==> config.mk <==
export PLATFORM = asap7
export DESIGN_NAME = vid_hcount
export DESIGN_NICKNAME = d
export VERILOG_FILES = /design/src/rtl/vid_hcount.sv
export SDC_FILE = /design/constraint.sdc
export NUM_CORES = 1
export LEC_CHECK = 0
export BUFFER_PORTS_ARGS = -buffer_cell BUFx2_ASAP7_75t_R
export CAP_MARGIN = 20
export CORE_MARGIN = 2
export CORE_UTILIZATION = 60
export CORNER = TC
export CTS_BUF_LIST = BUFx2_ASAP7_75t_R
export CTS_CLUSTER_DIAMETER = 30
export DETAILED_ROUTE_END_ITERATION = 10
export GPL_TIMING_DRIVEN = 0
export PLACE_DENSITY = 0.83
export SYNTH_ARGS = -nofsm -noshare
export SYNTH_HDL_FRONTEND = slang
export SYNTH_SLANG_ARGS = --single-unit
export TNS_END_PERCENT = 10
==> constraint.sdc <==
# times in ps, capacitances in fF
create_clock -name clk_i -period 330 [get_ports clk_i]
set_input_delay 0 -clock clk_i [delete_from_list [all_inputs] [get_ports clk_i]]
set_output_delay 0 -clock clk_i [all_outputs]
set_load 1 [all_outputs]
==> src/rtl/vid_hcount.sv <==
// 11-bit horizontal pixel counter with programmable period and hsync window.
// Emits a registered one-cycle line-end strobe and a registered hsync level.
module vid_hcount #(
  parameter int unsigned           WIDTH      = 11,
  parameter logic [WIDTH-1:0]      PERIOD_RST = 11'h7FF
) (
  input  logic             clk_i,
  input  logic             rst_ni,
  input  logic             en_i,
  input  logic             per_wr_i,
  input  logic             hss_wr_i,
  input  logic             hse_wr_i,
  input  logic [WIDTH-1:0] wr_d_i,
  output logic [WIDTH-1:0] count_o,
  output logic             tc_o,
  output logic             hsync_o
);

  logic [WIDTH-1:0] count_q, count_d;
  logic [WIDTH-1:0] period_q, period_d;
  logic [WIDTH-1:0] hss_q, hss_d;
  logic [WIDTH-1:0] hse_q, hse_d;
  logic             tc_q, tc_d;
  logic             hsync_q, hsync_d;

  logic per_match, hss_match, hse_match;

  // Strict equality: a period written below the current count is only hit after wrap.
  assign per_match = (count_q == period_q);
  assign hss_match = (count_q == hss_q);
  assign hse_match = (count_q == hse_q);

  always_comb begin
    count_d  = count_q;
    tc_d     = 1'b0;
    hsync_d  = hsync_q;
    period_d = per_wr_i ? wr_d_i : period_q;
    hss_d    = hss_wr_i ? wr_d_i : hss_q;
    hse_d    = hse_wr_i ? wr_d_i : hse_q;
    if (en_i) begin
      if (per_match) begin
        count_d = '0;
        tc_d    = 1'b1;
      end else begin
        count_d = count_q + WIDTH'(1);
      end
      // Start has priority so an empty window (hss == hse) latches high.
      if (hss_match) begin
        hsync_d = 1'b1;
      end else if (hse_match) begin
        hsync_d = 1'b0;
      end
    end
  end

  always_ff @(posedge clk_i or negedge rst_ni) begin
    if (!rst_ni) begin
      count_q  <= '0;
      tc_q     <= 1'b0;
      hsync_q  <= 1'b0;
      period_q <= PERIOD_RST;
      hss_q    <= '0;
      hse_q    <= '0;
    end else begin
      count_q  <= count_d;
      tc_q     <= tc_d;
      hsync_q  <= hsync_d;
      period_q <= period_d;
      hss_q    <= hss_d;
      hse_q    <= hse_d;
    end
  end

  assign count_o = count_q;
  assign tc_o    = tc_q;
  assign hsync_o = hsync_q;

endmodule

Yosys cells after proc, flatten, opt, wreduce, memory -nomap -nowiden
Index checks and enable logic that the tools add are counted.

operators by class
  add/sub/neg operators = 1
  eq/ne operators = 3
  reductions and logical operators = 2
  multiplexer cells = 5

operators by type and width
  operator                 count
  $eq A11 B11 Y1           3
  $add A11 B1 Y11 const B  1
  $mux W11                 1
  $mux W1                  4
  $reduce_and A2 Y1        1
  $reduce_bool A2 Y1       1

storage, ports and cells
  register bits = 46
  input bits = 17
  logic and storage cells = 17

Longest topological paths before layout
Gate-level depths: netlist (run 1).

  depth after elaboration = 3
  gate-level depth with buffers = 7

Least setup slack after synthesis (run 1)
OpenSTA, ideal clock, no wires.

  path kind = register -> register
  start = reg count_q[1] (netlist: count_o[1])
  end = reg count_q[10] (netlist: count_o[10])
  period minus slack after synthesis = 271.5 ps
  buffers on the path = 0
  setup slack = 58.5 ps
  stages on the path, launching flop included = 5
  library setup time = 19.7 ps
  arrival = 251.8 ps
  path through = DFFASRHQNx1 > OR5x1 > OR5x1 > OAI21x1 > AND3x2

on the way
  word-level cells in the longest chain between the ends = 2
  elaborated cells between the ends (all ways) = 3
  classes of those cells = 1 x add/sub; 1 x eq/ne; 1 x mux

ends and longest elaborated chain
  item                                                      line    text
  start: declaration                                        19      logic [WIDTH-1:0] count_q, count_d;
  start signal: assignment                                  65      count_q <= count_d;
  $add A11 B1 Y11 / $eq A11 B11 Y1 (equally long branches)  45, 29
  $mux W11 *                                                41      if (per_match) begin

Every way passes the cells marked *; elsewhere a longest branch is shown, timed or not.
A chain may end at the register's enable or synchronous reset.

Final worst setup path (run 1)
  start = reg count_q[2] (netlist: count_o[2])
  end = reg count_q[10] (netlist: count_o[10])

The elaborated chain is that of the path after synthesis.

==> impl_results.md, run 1 <==
- Max Clock Freq: 3.31 GHz
- Commonest non-fill, non-tap cells in the layout: BUFx2 (106), DFFASRHQNx1 (46), TIEHIx1 (46)
- Launching point of the worst reg2reg path: count_o[2]
- Tightest Pin Transition: 142 ps
- Yosys Warn Count: 1
- Status: finished, final reports clean
- Data arrival time of the worst path: 343 ps
- Share of final-layout standard cells stronger than drive strength 1: 42.5%
- Gpl congestion: 0.567
- Global-route wire length before repair: 1150 um
- Final Net Count: 378
- Remaining DRCs: 0
- Port-buffer cells: 29
- Reg-to-reg setup timing slack: 28 ps
- Setup Buffers After CTS: 0
- Vias in the first global route: 2329
- Initial standard-cell utilization of the core: 63.2%
- Total power divided by cell area: 12300 mW/mm^2
- Residual overflow from global routing: 0
- Final min period: 302 ps
- Total wire length after detailed routing: 723 um
- Largest fanout on the critical path: 6
- TritonCTS clock tree: built
- Synthesized area per cell: 0.159 um^2
- #FFs+latches synth: 46
- Floorplan Core Area: 54.7 um^2
- Buffer type at the clock tree root: BUFx2
- Critical path capture point: count_o[10]
- Launching instance or port of the critical path: count_o[2]
- Relative max-transition margin: 55.8%
- Area of the die: 134 um^2
- Number of max-cap violations: 0
- Post-detailed-route wirelength per cell: 1.74 um
- Crit Path Category: flip-flop to flip-flop
- Clock buffer count from CTS: 5
- Leading cell type in the layout, fill and taps excluded: BUFx2
- Post-synthesis sequential area ratio: 50.4%
- Total number of placement rows: 27
- Number of iterations in the first detailed-routing pass: 4
- Synthesis-to-layout area growth: 31.1%
- Unique masters post-synth: 28
- Endpoint of the lowest-slack register-to-register path: count_o[10]
- Count of nets left with antenna violations after detail routing: 0
- Final instance area: 45.3 um^2
- GRT Total Usage: 6.56%
- Post-route clock skew: 5.22 ps
- Via count: 2560
- Overall die height: 11.6 um
- Worst skew pair latency: 56 ps
- Clock transition time at the flip-flop clock pins of the worst setup and hold paths: 43 ps
- Total leakage power: 27.7 nW
- Maximum resistive drop on vdd: 0.00325 V
- Maximum number of pins on one net before global-route repair: 28
- HPWL reported at the end of detailed placement: 494 um
- Cell area after synthesis: 34.6 um^2
- Number of instances in the synthesized netlist: 218
- Proportion of register bits with asynchronous set or reset after synthesis: 100%
- Width of the chip: 11.6 um
- Class of the tightest hold or removal check: input port to flip-flop
- Initial DRC Count: 119
- Diodes inserted: 0
- Number of placed I/O pins: 30
- H-tree levels: 2
- Type of origin of the critical path: flip-flop
- Fraction of the cycle the final worst path needs: 91.6%
- Total number of clock tree sinks: 46
- Max Root-Sink Buffers: 2
- R2R depth: 4
- Total negative slack for setup checks: 0 ps
- Final Max Tran Viols: 0
- Mean number of vias per cell: 6.15
- # setup viols final: 0
- Critical Path RT: 370 ps
- Kind of capture point of the worst setup path: flip-flop
- Predominant post-synthesis flop cell: DFFASRHQNx1
- Post-DP Area: 40.2 um^2
- Number of hold violations in the final report: 0
- Unrepaired setup endpoints after global routing: no
==> power breakdown <==
group | switching, W | internal, W | total [W]
combinational | 0.000110 | 0.000166 | 0.000276
clock | 0.0000537 | 0.0000186 | 0.0000724
sequential | 0.0000346 | 0.000176 | 0.000211
==> state kept, by name (all words and copies together), names as in the netlist <==
signal	cells
count_o	11
tc_o	1
hss_q	11
hse_q	11
hsync_o	1
period_q	11
==> critical path, stage by stage, from the launching register on <==
cell	delay, ps
DFFASRHQNx1	91
OR5x1	72
OR5x1	72
OAI21x1	19
AND3x2	30
==> per-stage QoR <==
step	setup WS, ps	instances	total power (W)	utilization (%)	hold slack [ps]
finish	27.7	416	0.000559	82.8	2.66
floorplan	58.5	263	0.000422	-	-26.7
CTS	33.1	415	0.000557	82.7	0.0219
global placement	42.1	346	0.000472	73.5	26.4
global route	26.1	416	0.000577	82.8	3.13
detailed placement	37.5	346	0.000475	73.5	26.9
==> timing repair <==
item	CTS	global route
endpoints found under the hold margin	70	1
gates resized for setup	0	0
hold buffers	61	1
==> area by class of cell <==
| class | count | area, um^2 |
|---|---|---|
| inverters | 19 | 0.846 |
| tie cells | 46 | 2.01 |
| multi-input cells | 140 | 15.3 |
| flip-flops and latches | 46 | 17.4 |
| plain buffers | 12 | 0.962 |
| repair buffers | 91 | 6.63 |
| well taps | 54 | 1.57 |
| clock inverters | 3 | 0.204 |
| fillers | 268 | 9.40 |
| clock buffers | 5 | 0.365 |
==> logic make-up (layout without fill, tap and decap cells) <==
family	after synthesis	after routing	share of synthesized area, %
buffers and inverters	31	130	5.23
AO/OA/AOI/OAI	46	46	12.9
AND/OR/NAND/NOR	62	62	16.4
other	1	46	0.127
flip-flops	46	46	50.4
XOR/XNOR	32	32	14.9
==> cell usage after synthesis, types with 4 or more instances <==
cell type	count	share of area, %
XNOR2x2	24	11
OAI21x1	5	1.7
XOR2x2	7	3.2
BUFx2	10	2.1
NOR2x1	32	8.1
AO21x1	34	8.6
AND4x1	4	1.2
AND2x2	5	1.3
INVx1	18	2.3
OR4x1	4	1.2
AND3x1	5	1.3
DFFASRHQNx1	46	50
==> how the worst min path moves through the flow <==
stage	start	end	slack, ps	cells after the start
after CTS	per_wr_i	period_q[5]	0.02	5
after global routing	en_i	count_o[1]	3	4
after detailed placement	wr_d_i[2]	period_q[2]	27	2
final	en_i	count_o[1]	3	4
after global placement	wr_d_i[7]	period_q[7]	26	2
after floorplan	rst_ni	period_q[0]	-27	0
==> routing by layer <==
layer,share of wire (%),vias up,global-route usage (%),routed length [um]
M6,0,0,0,0
M1,-,949,-,-
M3,53,185,14.4,382
M7,0,-,0,0
M4,11,26,2.10,78
M5,2.4,0,1.12,17
M2,34,1400,13.9,245
Note: power is estimated with default switching activity, not from simulation.
==> run 2: changes to the inputs <==
==> constraint.sdc (replaced) <==
# times in ps, capacitances in fF
create_clock -name clk_i -period 330 [get_ports clk_i]
set_input_delay 49.5 -clock clk_i [delete_from_list [all_inputs] [get_ports clk_i]]
set_output_delay 49.5 -clock clk_i [all_outputs]
set_load 1 [all_outputs]
==> run 2 against run 1 <==
Clock skew fell by 0.12 ps. Via count fell by 12%. Clock power barely moved. Flip-flop and latch count did not move. Core utilization fell by 8.3 points. Non-clock buffer count fell by 62. First-iteration DRC count fell by 29%. Global-route usage fell by 0.78 points. Largest cell class unchanged. Highest routed layer unchanged.
==> impl_results.md, run 2 (synthesis results as in run 1) <==
- Status: finished, final reports clean
- Via count: 2265
- Vias in the first global route: 2065
- Relative max-transition margin: 31.4%
- Buffer type at the clock tree root: BUFx2
- Number of placed I/O pins: 30
- Maximum resistive drop on vdd: 0.00326 V
- Mean number of vias per cell: 6.40
- Diodes inserted: 0
- # setup viols final: 0
- Worst min-delay path endpoint: hss_q[10]
- Total wire length after detailed routing: 638 um
- Count of nets left with antenna violations after detail routing: 0
- Worst skew pair latency: 57 ps
- Initial standard-cell utilization of the core: 63.2%
- Post-DP Area: 40.2 um^2
- Overall die height: 11.6 um
- Unrepaired setup endpoints after global routing: no
- Hold_buf cts: 0
- Residual overflow from global routing: 0
- Final Max Tran Viols: 0
- Fraction of the cycle the final worst path needs: 90.8%
- Synthesis-to-layout area growth: 18.0%
- Share of final-layout standard cells stronger than drive strength 1: 30.7%
- Critical Path RT: 371 ps
- R2R depth: 4
- Cts repair resizes: 0
- HPWL reported at the end of detailed placement: 494 um
- Area of the die: 134 um^2
- Hold Path Stages: 2
- GRT Total Usage: 5.78%
- Final Net Count: 316
- Global-route wire length before repair: 1020 um
- Clock buffer count from CTS: 5
- Launching point of the worst reg2reg path: count_o[2]
- Crit Path Category: flip-flop to flip-flop
- Floorplan Core Area: 54.7 um^2
- Total number of placement rows: 27
- Number of hold violations in the final report: 0
- Port-buffer cells: 29
- Largest fanout on the critical path: 6
- Max Root-Sink Buffers: 2
- Total negative slack for setup checks: 0 ps
- Gpl congestion: 0.567
- Min setup slack post-route: 30.5 ps
- Total number of clock tree sinks: 46
- Final instance area: 40.8 um^2
- Total power divided by cell area: 13300 mW/mm^2
- Post-route clock skew: 5.10 ps
- Max Clock Freq: 3.34 GHz
- Data arrival time of the worst path: 340 ps
- Hold_sp: wr_d_i[10]
- Class of the tightest hold or removal check: input port to flip-flop
- TritonCTS clock tree: built
- Setup Buffers After CTS: 0
- Number of max-cap violations: 0
- Number of iterations in the first detailed-routing pass: 4
- Total leakage power: 23.4 nW
- Final min period: 300 ps
- Clock transition time at the flip-flop clock pins of the worst setup and hold paths: 44 ps
- Post-detailed-route wirelength per cell: 1.80 um
- Kind of capture point of the worst setup path: flip-flop
- Remaining DRCs: 0
- Tightest Pin Transition: 219 ps
- Width of the chip: 11.6 um
- Endpoint of the lowest-slack register-to-register path: count_o[10]
- Initial DRC Count: 85
- Maximum number of pins on one net before global-route repair: 47
- Reg-to-reg setup timing slack: 30 ps
- Count of fill cells added during filler insertion: 300
- Setup Slack @ Placement: 35.5 ps
- Type of origin of the critical path: flip-flop
- Commonest non-fill, non-tap cells in the layout: DFFASRHQNx1 (46), TIEHIx1 (46), BUFx2 (44)
- H-tree levels: 2
run 2: metal layers:
layer  vias up  track usage (%)  wire [um]
M1         825                -          -
M2        1276             12.5        227
M3         145             12.2        326
M4          19             1.95         64
M5           0             1.39         20
M6           0                0          0
M7           -                0          0
run 2: metrics by stage:
step / power [W] / hold WS, ps / std cells / utilization (%)
2_1_floorplan: 0.000422 / 22.8 / 263 / -
3_3_place_gp: 0.000472 / 70.1 / 346 / 73.5
3_5_place_dp: 0.000475 / 71.1 / 346 / 73.5
4_1_cts: 0.000543 / 6.57 / 354 / 74.6
5_1_grt: 0.000560 / 3.32 / 354 / 74.6
6_report: 0.000543 / 6.14 / 354 / 74.6
run 2: how the worst max path moves through the flow:
stage	startpoint	endpoint	slack [ps]
after global placement	en_i	count_o[10]	38
after detailed placement	en_i	count_o[10]	35
after global routing	count_o[2]	count_o[10]	27
final	count_o[2]	count_o[10]	30
after CTS	count_o[2]	count_o[10]	33
after floorplan	count_o[1]	count_o[10]	58
run 2: power by group:
part	switching (W)	total, W	internal, W
clock	0.0000541	0.0000727	0.0000187
combinational	0.000105	0.000260	0.000154
sequential	0.0000346	0.000211	0.000176
run 2: area by class of cell:
class                           instances  area [um^2]  area share [%]
Timing Repair Buffer                   29         2.11            5.18
Clock inverter                          3        0.204           0.500
Inverter                               19        0.846            2.07
Tap cell                               54         1.57            3.86
Clock buffer                            5        0.365           0.893
Multi-Input combinational cell        140         15.3            37.5
Buffer                                 12        0.962            2.36
Sequential cell                        46         17.4            42.7
Tie cell                               46         2.01            4.93
run 2: critical path: stages (launching register included):
cell and delay [ps]:
DFFASRHQNx1 90, OR5x1 71, OR5x1 71, OAI21x1 18
AND3x2 30
